File: src/rtl/fc_neuron_seq_if.sv
// Streaming handshake bundle for fc_neuron_seq.
// Beat input (valid/ready) and result output (valid/ready).
interface fc_neuron_seq_if #(
  parameter int WIDTH = 8,
  parameter int LANES = 4,
  parameter int ACC_W = 23
);
  logic                          in_valid;
  logic                          in_ready;
  logic [LANES-1:0][WIDTH-1:0]   in_x;
  logic [LANES-1:0][WIDTH-1:0]   in_w;
  logic signed [ACC_W-1:0]       bias;
  logic                          out_valid;
  logic                          out_ready;
  logic [ACC_W-1:0]              out_z;

  modport master (
    output in_valid, in_x, in_w, bias, out_ready,
    input  in_ready, out_valid, out_z
  );

  modport slave (
    input  in_valid, in_x, in_w, bias, out_ready,
    output in_ready, out_valid, out_z
  );
endinterface

File: src/rtl/fc_neuron_seq.sv
// Sequential fully-connected neuron: LANES MACs per beat,
// two-stage pipeline, bias on first beat, optional ReLU.
module fc_neuron_seq #(
  parameter int WIDTH   = 8,
  parameter int IN      = 128,
  parameter int LANES   = 4,
  parameter int RELU_EN = 1
) (
  input  logic            clk,
  input  logic            rst_n,
  fc_neuron_seq_if.slave  bus
);
  localparam int BEATS = IN / LANES;
  localparam int ACC_W = WIDTH * 2 + $clog2(IN);
  localparam int S1_W  = 2 * WIDTH + $clog2(LANES);
  localparam int CNT_W = (BEATS > 1) ? $clog2(BEATS) : 1;

  typedef enum logic [1:0] {ACC, FLUSH, OUT} state_e;

  state_e                  state_q, state_d;
  logic [CNT_W-1:0]        cnt_q, cnt_d;
  logic signed [S1_W-1:0]  sum_d;
  logic signed [S1_W-1:0]  s1_sum_q;
  logic signed [ACC_W-1:0] s1_bias_q;
  logic                    s1_vld_q, s1_first_q, s1_last_q;
  logic signed [ACC_W-1:0] acc_q;
  logic                    done_q;
  logic [ACC_W-1:0]        z_q;
  logic [ACC_W-1:0]        z_d;
  logic                    accept, first, last;
  logic                    in_ready, out_valid;

  assign accept = bus.in_valid && (state_q == ACC);
  assign first  = (cnt_q == '0);
  assign last   = (cnt_q == CNT_W'(BEATS - 1));
  assign cnt_d  = last ? '0 : cnt_q + 1'b1;

  // Lane products summed with sign extension to stage-1 width.
  always_comb begin
    logic signed [2*WIDTH-1:0] p;
    sum_d = '0;
    p     = '0;
    for (int i = 0; i < LANES; i++) begin
      p     = $signed({1'b0, bus.in_x[i]}) * $signed(bus.in_w[i]);
      sum_d = sum_d + S1_W'(p);
    end
  end

  // Beat counter advances only on accepted beats.
  always_ff @(posedge clk or negedge rst_n) begin
    if (!rst_n)      cnt_q <= '0;
    else if (accept) cnt_q <= cnt_d;
  end

  // Stage 1: register the beat sum with its first/last tags.
  always_ff @(posedge clk or negedge rst_n) begin
    if (!rst_n) begin
      s1_vld_q   <= 1'b0;
      s1_sum_q   <= '0;
      s1_bias_q  <= '0;
      s1_first_q <= 1'b0;
      s1_last_q  <= 1'b0;
    end else begin
      s1_vld_q <= accept;
      if (accept) begin
        s1_sum_q   <= sum_d;
        s1_bias_q  <= bus.bias;
        s1_first_q <= first;
        s1_last_q  <= last;
      end
    end
  end

  // Stage 2: accumulate, loading bias + sum on a first beat.
  always_ff @(posedge clk or negedge rst_n) begin
    if (!rst_n) begin
      acc_q  <= '0;
      done_q <= 1'b0;
    end else begin
      done_q <= s1_vld_q && s1_last_q;
      if (s1_vld_q) begin
        if (s1_first_q) acc_q <= s1_bias_q + ACC_W'(s1_sum_q);
        else            acc_q <= acc_q + ACC_W'(s1_sum_q);
      end
    end
  end

  assign z_d = (RELU_EN != 0 && acc_q[ACC_W-1]) ? '0 : acc_q;

  // Result register loads once the final sum is accumulated.
  always_ff @(posedge clk or negedge rst_n) begin
    if (!rst_n)                        z_q <= '0;
    else if (state_q == FLUSH && done_q) z_q <= z_d;
  end

  // FSM state register.
  always_ff @(posedge clk or negedge rst_n) begin
    if (!rst_n) state_q <= ACC;
    else        state_q <= state_d;
  end

  // FSM next state and handshake outputs.
  always_comb begin
    state_d   = state_q;
    in_ready  = 1'b0;
    out_valid = 1'b0;
    unique case (state_q)
      ACC: begin
        in_ready = 1'b1;
        if (accept && last) state_d = FLUSH;
      end
      FLUSH: begin
        if (done_q) state_d = OUT;
      end
      OUT: begin
        out_valid = 1'b1;
        if (bus.out_ready) state_d = ACC;
      end
      default: state_d = ACC;
    endcase
  end

  assign bus.in_ready  = in_ready;
  assign bus.out_valid = out_valid;
  assign bus.out_z     = z_q;
endmodule

File: src/flat_wrapper.sv
// flat-port wrapper written by rule: the top's interface ports become plain ports
module fc_neuron_seq_flat 
#(
  parameter int WIDTH   = 8,
  parameter int IN      = 128,
  parameter int LANES   = 4,
  parameter int RELU_EN = 1
)
  (clk, rst_n, bus_in_valid, bus_in_x, bus_in_w, bus_bias, bus_out_ready, bus_in_ready, bus_out_valid, bus_out_z);
  fc_neuron_seq_if #(.WIDTH(WIDTH), .LANES(LANES), .ACC_W((2 * WIDTH + $clog2(IN)))) bus_i ();
  input  logic clk;
  input  logic rst_n;
  input wire logic [$bits(bus_i.in_valid)-1:0] bus_in_valid;
  input wire logic [$bits(bus_i.in_x)-1:0] bus_in_x;
  input wire logic [$bits(bus_i.in_w)-1:0] bus_in_w;
  input wire logic [$bits(bus_i.bias)-1:0] bus_bias;
  input wire logic [$bits(bus_i.out_ready)-1:0] bus_out_ready;
  output wire logic [$bits(bus_i.in_ready)-1:0] bus_in_ready;
  output wire logic [$bits(bus_i.out_valid)-1:0] bus_out_valid;
  output wire logic [$bits(bus_i.out_z)-1:0] bus_out_z;
  assign bus_i.in_valid = bus_in_valid;
  assign bus_i.in_x = bus_in_x;
  assign bus_i.in_w = bus_in_w;
  assign bus_i.bias = bus_bias;
  assign bus_i.out_ready = bus_out_ready;
  assign bus_in_ready = bus_i.in_ready;
  assign bus_out_valid = bus_i.out_valid;
  assign bus_out_z = bus_i.out_z;
  fc_neuron_seq #(.WIDTH(WIDTH), .IN(IN), .LANES(LANES), .RELU_EN(RELU_EN)) u_core (.clk(clk), .rst_n(rst_n), .bus(bus_i));
endmodule
File: config.mk
export PLATFORM = ihp-sg13g2
export DESIGN_NAME = fc_neuron_seq_flat
export DESIGN_NICKNAME = d
export VERILOG_FILES = /design/src/rtl/fc_neuron_seq_if.sv /design/src/rtl/fc_neuron_seq.sv /design/src/flat_wrapper.sv
export SDC_FILE = /design/constraint.sdc
export NUM_CORES = 1
export LEC_CHECK = 0
export ABC_AREA = 1
export BUFFER_PORTS_ARGS = -buffer_cell sg13g2_buf_1
export CORE_MARGIN = 18
export CORE_UTILIZATION = 30
export DETAILED_ROUTE_END_ITERATION = 8
export SLEW_MARGIN = 30
export SYNTH_ARGS = -nofsm -noshare
export SYNTH_HDL_FRONTEND = slang
export SYNTH_SLANG_ARGS = --single-unit
File: constraint.sdc
create_clock -name clk -period 5.3 [get_ports clk]
set_input_delay 1.06 -clock clk [delete_from_list [all_inputs] [get_ports clk]]
set_output_delay 1.06 -clock clk [all_outputs]
set_load 0.03 [all_outputs]
Yosys cells after proc, flatten, opt, wreduce, memory -nomap -nowiden
Cells that the tools add are included.

Logic and storage cells: 42. Output and inout port bits: 25. Input port bits: 91. Flip-flop bits (word level): 98.

$add $sub $neg: 6. $mul: 4. Reduce and logical (&&, ||, !) cells: 7. Equal/unequal tests: 6. Multiplexer cells: 9.

Operator list (number): 9-bit by 8-bit multiplier with 16-bit output (4); 23-bit by 18-bit adder with 23-bit output (2); 23-bit 2-to-1 mux (1); 22-bit 2-to-1 mux (1); 17-bit by 16-bit adder with 18-bit output (1); 18-bit by 16-bit adder with 18-bit output (1); 16-bit by 16-bit adder with 17-bit output (1); 2-bit 2-to-1 mux (3); 2-bit one-hot mux with 3 select lines (1); 5-bit by 1-bit adder with 5-bit output (second input constant) (1); 5-bit == test (second input constant) (1); 5-bit logical NOT (1); 5-bit 2-to-1 mux (1); 1-bit logical AND (4); 2-bit inequality test (second input constant) (2); 3-bit AND reduction (1); 2-bit by 1-bit == test with 1-bit output (second input constant) (1); 2-bit == test (second input constant) (1); 2-bit logical NOT (1); 1-bit 2-to-1 mux (2); 2-bit by 1-bit inequality test with 1-bit output (second input constant) (1).

Logic depth before layout (Yosys ltp)
Gate-level depths: netlist (run 1).

Depth in word-level cells: 5. Depth in mapped cells: 47. Depth with buffers taken out: 46.

Least setup slack after synthesis (run 1)
Ideal clock, no wire load.

Kind: in2reg. From: in bus_in_x[17]. To: reg u_core.s1_sum_q[17]. Data arrival time: 4.024 ns. Setup time: 0.121 ns. Buffers on the path: 1. Setup slack: 1.155 ns. Data required time: 5.179 ns. Stages: 33. Cell sequence: buf_8 > inv_1 > nand2_2 > xnor2_1 > xnor2_1 > xnor2_1 > nand2_2 > nand2_2 > xnor2_1 > xnor2_1 > nor2_1 > inv_1 > nand2_2 > xnor2_1 > xnor2_1 > nand2_2 > o21ai_1 > xnor2_1 > xnor2_1 > xnor2_1 > xnor2_1 > xnor2_1 > xnor2_1 > nand2_2 > nand2_2 > nand3_1 > nand2_2 > nand3_1 > nand2_2 > nand2_1 > nand2_2 > nand2_2 > a21oi_2.

Longest elaborated chain between the ends: 3.

Ends and longest elaborated chain: start, declared (RTL line flat_wrapper.sv:14) `input wire logic [$bits(bus_i.in_x)-1:0] bus_in_x;`; 9-bit by 8-bit multiplier with 16-bit output (RTL line fc_neuron_seq.sv:44) `p = $signed({1'b0, bus.in_x[i]}) * $signed(bus.in_w[i]);`; 17-bit by 16-bit adder with 18-bit output (RTL line fc_neuron_seq.sv:45) `sum_d = sum_d + S1_W'(p);`; 18-bit by 16-bit adder with 18-bit output (RTL line fc_neuron_seq.sv:45); end signal, assigned (RTL line fc_neuron_seq.sv:66) `s1_sum_q <= sum_d;`; end, declared (RTL line fc_neuron_seq.sv:23) `logic signed [S1_W-1:0] s1_sum_q;`.

No other way between the ends. A chain may end at the register's enable or synchronous reset.

Worst setup path in the final report (run 1)
From: in bus_in_x[18]. To: reg u_core.s1_sum_q[16].

Same word-level chain as after synthesis.

==> results.md, run 1 <==
Synth:
- In the post-synthesis netlist, the cell with the most instances is sg13g2_nand2_1.
- Sorting the synthesized cells by area gives the leading types as sg13g2_dfrbpq_1 (17%), sg13g2_xnor2_1 (15%), sg13g2_nand2_1 (15%).
- In this run, synthesis produced a sequential element count of 97.
- Synthesis handed over a netlist of 2657 instances.
- The distinct cell type count after synthesis is 33.
- The synthesized net count is 2748.
- Of all cell types, the one taking the most synthesized area is sg13g2_dfrbpq_1.
- The share of synthesized area in the top cell type comes to 16.54%.
- A synthesized cell averages 10.81 um2.
- The commonest cells after synthesis are sg13g2_nand2_1 (611), sg13g2_inv_1 (310), sg13g2_xnor2_1 (306).
- Summing every instance area after synthesis gives 28730 um2.
- For this run, the number of Yosys warnings is 1.
- After synthesis, flip-flops and latches occupy 16.54% of the total area.
- The most used flip-flop cell after synthesis is sg13g2_dfrbpq_1.

Setup path:
- The worst register-to-register path has a setup slack of 1.82 ns.
- For this run, the slowest stage of the critical path takes 0.29 ns.
- The critical path's slowest cell is sg13g2_xnor2_1.
- The critical path is of the in -> reg type.
- The worst setup path is launched from a primary input.
- STA puts the critical path data required time at 5.38 ns.
- STA classifies the critical path endpoint as a flop.
- Along the worst path, the maximum fanout reaches 8.
- The data arrival at the endpoint of the critical path is 4.78 ns.

Power:
- Power spread over the standard cell area amounts to 276.0 nW/um2.
- The maximum ir drop on the vdd rail is 0.02070 V.
- In this run the static leakage power is 4145 nW.
- The design draws 8.160 mW.

Detailed routing:
- The vias per cell is 5.453.
- After detailed routing, the number of remaining DRC violations is 0.
- The final wirelength is 53350 um.
- After detailed routing, the average wire length per cell comes to 19.34 um.
- The number of nets with antenna violations after detailed routing is 0.
- The final route contains 15038 vias.
- The pre-antenna-repair detailed-routing pass consisted of 4 iterations.
- After the first detailed-routing iteration, the DRC count stood at 537.

Clocking:
- The maximum count of clock buffers along a single path is 2.
- TritonCTS built the clock tree.
- After clock tree synthesis, the repair step resized 0 gates.
- The number of buffers inserted for hold repair after clock tree synthesis is 0.
- The tree is rooted in a sg13g2_buf_16.
- The number of setup buffers added after CTS is 0.
- TritonCTS created 17 clock buffers.
- In this run the number of H-tree levels came out at 4.
- The clock latency at the later pin of the worst-skew pair is 0.22 ns.
- Clock tree synthesis found a total of 97 sinks.
- The clock input transition at the sequential cells of the worst setup and hold paths is 0.03 ns.

STA:
- The post-route worst hold slack is 0.2713 ns.
- The highest achievable clock rate is 212.8 MHz.
- Headroom to the max-slew limit came out at 86.92%.
- The setup total negative slack is 0 ns.
- The worst path uses 88.65% of the clock period.
- The total count of hold-check failures in the final report is 0.
- Setup violations remaining at the end of the flow were counted as 0.
- For the pin with the worst max-slew slack, the measured transition is 0.3279 ns.
- The final count of pins violating max slew is 0.
- After layout, the minimum clock period comes to 4.698 ns.
- Setup repair after global routing left no endpoint under its margin.
- The max-fanout violation count is 1.
- The worst-case clock skew is 0.01070 ns.

Floorplan:
- The die covers 119300 um2.
- The initial utilization of the core area, before any placement, comes to 30.35%.
- Tap insertion was completed with 0 tapcells.
- The number of top-level design ports is 116.
- The height of the die is 345.4 um.
- In this run the horizontal extent of the chip is 345.4 um.
- The total area inside the core boundary comes to 94650 um2.
- The floorplan has 81 rows.

Run:
- Max-cap violations in this run came to 0.

GRT:
- The largest net degree at the start of global routing is 17.
- The wire length of the first global-routing pass is 87340 um.
- The global-route congestion overflow total is 0.
- Global routing used 5.847% of the available tracks.
- The initial antenna violation count is 1.
- The via count of the first global-routing pass is 15334.

Run status:
- The run finished, with violations left.
- The final reports fail on fanout limit.

Place:
- The final weighted congestion in routability-driven placement is 0.4994.
- Buffers placed on the I/O ports in this run total 114.
- The final HPWL from detailed placement is 46760 um.

Cells and area:
- At the end of the flow, the number of nets in the layout was 2836.
- From synthesis to final layout, the design area changed by 2.943%.
- The combined area of the multi-input logic cells is 20850 um2.
- The combined flip-flop and latch cell area is 4752 um2.
- The post-route netlist has 4.641% of its cells at a drive strength greater than 1.
- The layout has 6616 filler cells.
- The repair_antennas step left the layout with diodes totalling 0.

Hold path:
- The class of the tightest hold or removal check is reg -> reg.
## layout make-up
class	count	area share, %
Sequential cell	97	16.07
Clock buffer	17	2.608
Timing Repair Buffer	182	4.467
Multi-Input combinational cell	2124	70.52
Tie cell	1	0.02454
Inverter	322	6.038
Clock inverter	15	0.2761
## sequential cells by signal, indices dropped and copies added (netlist names), 2 cells and up
name              flops
u_core.acc_q         23
u_core.cnt_q          5
u_core.s1_sum_q      18
u_core.s1_bias_q     23
u_core.bus.out_z     22
u_core.state_q        2
## power breakdown
part	total (mW)	internal (mW)	switching, mW
registers	1.56	1.43	0.128
clock network	0.699	0.471	0.224
logic	5.90	2.48	3.42
total	8.16	4.39	3.77
## layer usage
layer	vias to the layer above	wire length, um	GRT usage, %
Metal1	8489	-	-
Metal2	6397	27710	13.52
Metal3	150	24700	10.09
Metal4	2	925	0.08486
Metal5	-	14	0
## critical path, delay by kind of cell
kind / cells / cell delay (ns)
buffers and inverters: 2 / 0.27
AND/OR/NAND/NOR: 24 / 2.01
AO/OA/AOI/OAI: 1 / 0.08
XOR/XNOR: 9 / 1.36
## final timing paths
| path | startpoint | to | cells past startpoint |
|---|---|---|---|
| worst min-delay path | u_core.s1_last_q | u_core.done_q | 2 |
| max in group asynchronous | rst_n | u_core.s1_sum_q[0] | 4 |
| worst max-delay path | bus_in_x[18] | u_core.s1_sum_q[16] | 36 |
| min in group asynchronous | rst_n | u_core.s1_bias_q[1] | 1 |
| worst min register to register | u_core.s1_last_q | u_core.done_q | 2 |
| worst max register to register | u_core.s1_first_q | u_core.acc_q[22] | 31 |
## metrics by stage
stage	cell area (um2)	cells	worst slack (ns)	utilization, %
after floorplan	28730	2657	1.155	-
after global placement	28720	2726	0.5363	30.34
after detailed placement	28720	2726	0.4126	30.34
after CTS	29570	2758	0.6309	31.24
after global routing	29570	2758	0.1432	31.24
final	29570	2758	0.6016	31.24
## cells in the final DEF (no fill, tap or decap), drive strengths merged, types with 4 or more instances in the layout
master	n
a21o	20
a21oi	176
a22oi	19
and2	25
buf	199
dfrbpq	97
inv	337
mux2	42
nand2	690
nand2b	71
nand3	203
nand3b	9
nand4	4
nor2	225
nor2b	77
nor3	24
o21ai	92
or2	16
xnor2	306
xor2	123
## logic make-up (layout without fill, tap and decap cells)
family | count (synthesis) | count (layout) | share of synthesized area (%)
and+or+nand+nor | 1346 | 1346 | 38.03
buffers and inverters | 435 | 536 | 10.84
xor gates and xnor gates | 429 | 429 | 21.68
AOI/OAI and AO/OA | 307 | 307 | 10.24
DFF | 97 | 97 | 16.54
muxes | 42 | 42 | 2.653
other | 1 | 1 | 0.02527
Note: power is estimated with default switching activity, not from simulation.
==> run 2: changes to the inputs <==
Settings changed: ABC_AREA 1 to not set, CORE_MARGIN 18 to not set, CORE_UTILIZATION 30 to 40.
==> run 2 against run 1 <==
Net effect: the flow still finishes with violations (fanout limit); sequential share of layout area decreased by 1.8 points; core utilization increased by 11 points; worst setup slack worse by 0.35 ns; synthesized cell count up 4.1%; critical path type unchanged; largest cell class unchanged.
==> results.md, run 2 <==
Hold path:
- The worst hold path depth is 2 (unchanged).
- The startpoint identified for the worst hold timing path is u_core.s1_last_q.
- In this run the worst hold path is classified as reg -> reg.
- The hold path endpoint is u_core.done_q.

STA:
- The highest achievable clock rate came to 198.2 MHz (-6.9%).
- The final count of pins violating max slew was 0 (unchanged).
- The setup total negative slack is 0 ns (unchanged).
- The share of the clock period used by the worst path is 95.20% (+6.5 points).
- The final worst slack came to 0.2545 ns (-0.3471 ns).
- The worst slew margin relative to its limit came to 85.41% (-1.5 points).
- The post-route worst hold slack is 0.2616 ns (-0.009717 ns).
- The minimum period implied by the final worst setup slack is 5.046 ns (+0.3471 ns).
- The worst-case clock skew is 0.02016 ns (+0.009457 ns).
- The total count of hold-check failures in the final report was 0 (unchanged).
- The actual slew at the worst max-slew pin came to 0.3657 ns (+0.03783 ns).
- The total of endpoints with negative setup slack in the final report came to 0 (unchanged).
- The max-fanout violation count came to 1 (unchanged).

Detailed routing:
- The average detailed-routed wire length per instance is 20.93 um (+8.2%).
- The number of search-and-repair iterations in the first detailed-routing pass is 5 (+1).
- The post-detailed-route DRC marker count is 0 (unchanged).
- The via count of the routed design is 17886 (+19%).
- The final wirelength came to 61880 um (+16%).
- The number of nets with antenna violations after detailed routing is 0 (unchanged).
- The violation count after the first detailed-route iteration is 1104 (+110%).
- The vias per cell is 6.051 (+11%).

Floorplan:
- The starting utilization of the core area is 40.51% (+10 points).
- The standard cell core area is 79080 um2 (-16%).
- The number of core rows is 74 (-8.6%).
- The width of the die is 318.0 um (-7.9%).
- The height of the die is 318.0 um (-7.9%).
- The number of tap instances came to 0 (unchanged).
- The number of top-level design ports is 116 (unchanged).
- The overall die area is 101100 um2 (-15%).

Setup path:
- The startpoint identified for the worst register-to-register timing path is u_core.s1_first_q.
- The slowest stage of the critical path is the sg13g2_xor2_1 cell.
- The worst-case reg-to-reg path depth came to 29 (-6.5%).
- The data arrival at the endpoint of the critical path is 5.12 ns (+0.34 ns).
- The number of buffer and inverter instances along the worst setup path was 9 (+7).
- STA classifies the critical path startpoint as a primary input.
- The required time at the endpoint of the critical path is 5.38 ns (about the same).
- The delay contributed by the slowest stage of the critical path came to 0.24 ns (-0.05 ns).
- The most frequent cell on the critical path is sg13g2_o21ai_1.
- The terminus of the critical flop-to-flop path is u_core.acc_q[21].
- On the critical path the largest part of the delay comes from compound AO/OA/AOI/OAI gates.
- The critical path is of the in -> reg type.
- STA classifies the critical path endpoint as a flop.
- The setup slack on the worst flop-to-flop path is 1.23 ns (-0.59 ns).
- The largest fanout on the critical path is 7 (-1).

Run status:
- The run finished, with violations left.
- The final reports fail on fanout limit.

GRT:
- The global-route track usage on Metal3 is 11.39% (+1.3 points).
- The global-route Metal2 utilization was 19.69% (+6.2 points).
- The fraction of Metal4 tracks used by global routing came to 0.1431% (+0.058 points).
- The overall global routing resource usage is 7.595% (+1.7 points).
- The initial antenna violation count is 0 (-1).
- The wire length of the first global-routing pass is 98050 um (+12%).
- The global-route congestion overflow total is 0 (unchanged).
- Metal2 is the most crowded layer.
- The largest net degree at the start of global routing is 17 (unchanged).
- The via count of the first global-routing pass is 16656 (+8.6%).

Power:
- The leakage power of the design is 2992 nW (-28%).
- The overall power after layout was 9.630 mW (+18%).
- The maximum ir drop on the vdd rail was 0.01904 V (-8.0%).
- The total power per unit cell area is 289.2 nW/um2 (+4.8%).

Cells and area:
- The post-route cell area is 33300 um2 (+13%).
- The filler cell count is 5161 (-22%).
- The post-route non-filler standard cell count is 2956 (+7.2%).
- The share of cells above drive strength 1 is 4.567% (-0.074 points).
- The most common library cell in the layout ignoring fill and taps is sg13g2_nand2_1.
- The final design utilization is 42.11% (+11 points).
- The library cells used most frequently in the layout, excluding fill and tap cells, are sg13g2_nand2_1 (443), sg13g2_buf_1 (350), sg13g2_xnor2_1 (333), sg13g2_o21ai_1 (298), sg13g2_nor2_1 (195).
- The antenna diode instance count is 0 (unchanged).
- The number of nets in the final layout is 3034 (+7.0%).
- The area growth from synthesis to layout is 3.954%.

Place:
- The worst slack at placement was -0.05644 ns (-0.4690 ns).
- The quantity of I/O buffers inserted on ports came to 114 (unchanged).
- The final weighted congestion in routability-driven placement was 0.5075 (+1.6%).
- The post-place instance area is 31440 um2 (+9.5%).
- The number of placed instances with taps included was 2827 (+3.7%).
- The final HPWL from detailed placement was 51240 um (+9.6%).

Synth:
- The synthesized net count is 2856 (+3.9%).
- The most instantiated library cell after synthesis is sg13g2_nand2_1.
- The number of storage elements in the synthesis netlist came to 97 (unchanged).
- The top-area cell type share of the netlist area is 15.09% (-1.5 points).
- The average cell area after synthesis was 11.59 um2 (+7.2%).
- The yosys synthesis warning count is 1 (unchanged).
- Counting instances in the post-synthesis netlist gives the leading cell types as sg13g2_nand2_1 (447), sg13g2_xnor2_1 (333), sg13g2_o21ai_1 (298).
- Ranked by total cell area, the synthesized netlist is headed by sg13g2_xnor2_1 (15%), sg13g2_dfrbpq_1 (15%), sg13g2_nand2_1 (10%).
- The sequential area share after synthesis is 14.84% (-1.7 points).
- The mapped cell area is 32030 um2 (+12%).
- The gate count after technology mapping is 2765 (+4.1%).
- The distinct cell type count after synthesis was 37 (+12%).
- Among all flip-flop cells after synthesis, the most frequent one is sg13g2_dfrbpq_1.
- Of all cell types, the one taking the most synthesized area is sg13g2_xnor2_1.

Clocking:
- The sink count of the clock tree is 97 (unchanged).
- The level count of the clock H-tree is 4 (unchanged).
- The CTS tree is done.
- Clock tree synthesis selected as its root buffer the cell sg13g2_buf_16.
- The maximum count of clock buffers along a single path was 2 (unchanged).
- The number of clock buffers inserted by TritonCTS is 17 (unchanged).
- The clock latency at the later pin of the worst-skew pair is 0.22 ns (about the same).
- The clock input transition at the sequential cells of the worst setup and hold paths came to 0.03 ns (about the same).

Run:
- The max-capacitance violation count is 0 (unchanged).
## run 2: cell type report
class / count / area [um2] / area share [%]
Clock buffer: 17 / 771.1 / 2.316
Clock inverter: 15 / 81.65 / 0.2452
Inverter: 123 / 669.5 / 2.011
Multi-Input combinational cell: 2281 / 23660 / 71.06
Sequential cell: 97 / 4752 / 14.27
Tie cell: 1 / 7.258 / 0.02179
Timing Repair Buffer: 422 / 3355 / 10.07
## run 2: repair_timing
action / 4_1_cts / 5_1_grt
resized for setup: 0 / 73
hold buffers: 0 / 0
endpoints found under the setup margin: 0 / 4
setup buffers: 0 / 97
## run 2: how the worst max path moves through the flow
stage,startpoint,end,slack (ns),cells past startpoint
floorplan,bus_in_x[24],u_core.s1_sum_q[17],0.46,33
global placement,bus_in_w[19],u_core.s1_sum_q[17],0.09,30
detailed placement,bus_in_w[19],u_core.s1_sum_q[17],-0.06,29
CTS,bus_in_w[25],u_core.s1_sum_q[17],0.16,30
global route,bus_in_w[22],u_core.s1_sum_q[15],-0.1,31
finish,bus_in_x[25],u_core.s1_sum_q[15],0.25,34
## run 2: power by group
part           switching, mW  internal [mW]
registers              0.148           1.44
logic                   4.13           3.22
clock network          0.223          0.471
total                   4.50           5.13
## run 2: logic make-up (layout without fill, tap and decap cells)
kind of cell	Yosys count	in the layout	synth area share, %
compound gates	629	629	19.54
mux	62	62	3.512
xor+xnor	489	489	22.16
buf+inv	386	577	11.48
simple gates	1101	1101	28.45
other cells	1	1	0.02266
flops	97	97	14.84
## run 2: routing by layer
layer | vias up | wire length [um]
Metal1 | 9492 | -
Metal2 | 7919 | 33630
Metal3 | 475 | 25550
Metal4 | 0 | 2695
Metal5 | - | 0
## run 2: worst register-to-register path: cells and delay by family (launching register included)
| family | cells | stage delay (ns) |
|---|---|---|
| AO/OA/AOI/OAI | 22 | 2.73 |
| multiplexers | 2 | 0.41 |
| AND/OR/NAND/NOR | 3 | 0.31 |
| flip-flops | 1 | 0.22 |
| buffers and inverters | 1 | 0.18 |
| XOR/XNOR | 1 | 0.11 |
==> run 3: changes to the inputs <==
Settings changed: CELL_PAD_IN_SITES_DETAIL_PLACEMENT set to 1, CELL_PAD_IN_SITES_GLOBAL_PLACEMENT set to 2, CORE_UTILIZATION 40 to 39, PLACE_DENSITY_LB_ADDON set to 0.1, SETUP_SLACK_MARGIN set to 0.1.
==> run 3 against run 2 <==
Net effect: the run still ends with fanout limit unresolved; critical path type unchanged; power is 6.4% higher; design area increased by 3.5%; register-to-register slack got worse by 0.24 ns.
==> results.md, run 3 (synthesis gave the netlist of run 2 again) <==
Place:
- The final HPWL from detailed placement is 60320 um (+18%).
- The number of placed instances with taps included is 2882 (+1.9%).
- The quantity of I/O buffers inserted on ports is 114 (unchanged).
- The final weighted congestion in routability-driven placement is 0.4774 (-5.9%).

STA:
- The post-route worst hold slack is 0.2774 ns (+0.01580 ns).
- The minimum period implied by the final worst setup slack is 5.021 ns (-0.02451 ns).
- The final count of pins violating max slew was 0 (unchanged).
- The worst slew margin relative to its limit is 82.93% (-2.5 points).
- The total of endpoints with negative setup slack in the final report is 0 (unchanged).
- The actual slew at the worst max-slew pin is 0.4279 ns (+0.06220 ns).
- The max-fanout violation count is 1 (unchanged).
- The total count of hold-check failures in the final report is 0 (unchanged).
- The share of the clock period used by the worst path is 94.74% (-0.46 points).
- The worst-case clock skew came to 0.007630 ns (-0.01253 ns).
- Setup repair after global routing could not meet its margin everywhere.
- The highest achievable clock rate came to 199.2 MHz (+0.49%).

Floorplan:
- The starting utilization of the core area was 39.50% (-1.0 points).
- The number of top-level design ports is 116 (unchanged).
- The width of the die came to 321.6 um (+1.1%).
- The number of tap instances is 0 (unchanged).
- The number of core rows was 75 (+1.4%).
- The standard cell core area was 81100 um2 (+2.6%).
- The height of the die is 321.6 um (+1.1%).
- The overall die area is 103400 um2 (+2.3%).

Cells and area:
- The antenna diode instance count is 0 (unchanged).
- The number of nets in the final layout is 3130 (+3.2%).
- The share of cells above drive strength 1 was 6.520% (+2.0 points).
- The library cell used most frequently in the layout, excluding fill and tap cells, is sg13g2_nand2_1.
- The final design utilization is 42.50% (+0.39 points).
- The post-route non-filler standard cell count was 3052 (+3.2%).
- The growth of design area from synthesis to finish is 7.601%.
- The library cells used most frequently in the layout, excluding fill and tap cells, are sg13g2_nand2_1 (431), sg13g2_buf_1 (407), sg13g2_xnor2_1 (333), sg13g2_o21ai_1 (298), sg13g2_nor2_1 (193).

Power:
- The maximum ir drop on the vdd rail is 0.01485 V (-22%).
- The leakage power of the design is 2756 nW (-7.9%).
- The total power per unit cell area is 297.3 nW/um2 (+2.8%).

Detailed routing:
- The via count of the routed design is 18086 (+1.1%).
- The vias per cell is 5.926 (-2.1%).
- The final wirelength is 72490 um (+17%).
- The average detailed-routed wire length per instance is 23.75 um (+13%).
- The violation count after the first detailed-route iteration came to 748 (-32%).
- The number of nets with antenna violations after detailed routing is 0 (unchanged).
- The number of search-and-repair iterations in the first detailed-routing pass is 5 (unchanged).
- The post-detailed-route DRC marker count is 0 (unchanged).

Run status:
- The flow ran to the end, but the final reports show violations.
- The checks that failed: fanout limit.

GRT:
- The wire length of the first global-routing pass is 114400 um (+17%).
- The via count of the first global-routing pass was 18353 (+10%).
- The overall global routing resource usage is 8.860% (+1.3 points).
- The initial antenna violation count was 0 (unchanged).
- The global-route congestion overflow total came to 0 (unchanged).
- The largest net degree at the start of global routing is 17 (unchanged).

Clocking:
- The number of buffers inserted for hold repair after clock tree synthesis was 0 (unchanged).
- The sink count of the clock tree was 97 (unchanged).
- The number of clock buffers inserted by TritonCTS is 17 (unchanged).
- The clock latency at the later pin of the worst-skew pair is 0.22 ns (about the same).
- The maximum count of clock buffers along a single path is 2 (unchanged).
- The CTS tree is done.
- The buffer type at the clock tree root is sg13g2_buf_16.
- The clock input transition at the sequential cells of the worst setup and hold paths was 0.03 ns (about the same).
- The level count of the clock H-tree is 4 (unchanged).

Setup path:
- Counting stages on the worst path, the most repeated cell is sg13g2_o21ai_1.
- The class of the most critical setup path is in -> reg.
- The critical path's slowest cell is sg13g2_or4_1.
- The delay contributed by the slowest stage of the critical path is 0.22 ns (-0.02 ns).
- The largest fanout on the critical path is 5 (-2).
- The worst setup path is captured at a flop.
- The worst setup path is launched from a primary input.
- The required time at the endpoint of the critical path is 5.38 ns (about the same).
- The data arrival at the endpoint of the critical path is 5.10 ns (-0.02 ns).

Run:
- The max-capacitance violation count was 0 (unchanged).

Hold path:
- The path class of the tightest hold or removal check is reg -> reg.
run 3: report_power, final:
group | switching, mW | internal, mW | total [mW]
registers | 0.161 | 1.44 | 1.60
clock network | 0.231 | 0.471 | 0.705
logic | 4.40 | 3.54 | 7.94
run 3: repair_timing:
item                                   4_1_cts  5_1_grt
endpoints found under the hold margin        0        0
pin swaps                                    5      131
setup endpoints to repair                    1        4
setup buffers                                6      132
resized for setup                            0      136
run 3: final cells by class:
type / instances / area (um2)
repair buffers: 518 / 4398
clock inverters: 15 / 81.65
clock buffers: 17 / 771.1
tie cells: 1 / 7.258
flip-flops and latches: 97 / 4752
multi-input cells: 2281 / 23790
fillers: 6309 / 46640
inverters: 123 / 671.3
run 3: final timing paths:
check / start / slack [ns] / cells after the start / end
worst max-delay path: bus_in_w[27] / 0.28 / 33 / u_core.s1_sum_q[17]
worst min-delay path: u_core.s1_last_q / 0.28 / 2 / u_core.done_q
worst max register to register: u_core.s1_first_q / 0.99 / 29 / u_core.acc_q[22]
worst min register to register: u_core.s1_last_q / 0.28 / 2 / u_core.done_q
max in group asynchronous: rst_n / 3.34 / 4 / u_core.acc_q[15]
min in group asynchronous: rst_n / 1.13 / 1 / u_core.s1_bias_q[20]
run 3: per-layer routing:
layer   GRT usage [%]  part of all wire (%)  vias to the layer above  routed length (um)
Metal1              -                     -                     9678                   -
Metal2          22.31                    56                     8209               40260
Metal3          13.84                    43                      197               31010
Metal4        0.07823                   1.7                        2                1207
Metal5              0                0.0055                        -                   4
run 3: per-stage QoR:
step	setup WS (ns)	power, mW	TNS [ns]	cell area (um2)
after floorplan	0.4581	7.253	0	32030
after global placement	0.05667	8.616	0	31910
after detailed placement	-0.1352	8.836	-0.1667	31910
after CTS	0.1122	9.584	0	32810
after global routing	-0.03117	11.23	-0.03117	34470
final	0.2790	10.25	0	34470
run 3: worst max-delay path, delay by kind of cell:
| family | cells | cell delay [ns] |
|---|---|---|
| xor+xnor | 8 | 1.10 |
| compound gates | 13 | 1.56 |
| simple gates | 7 | 0.89 |
| buf+inv | 5 | 0.46 |
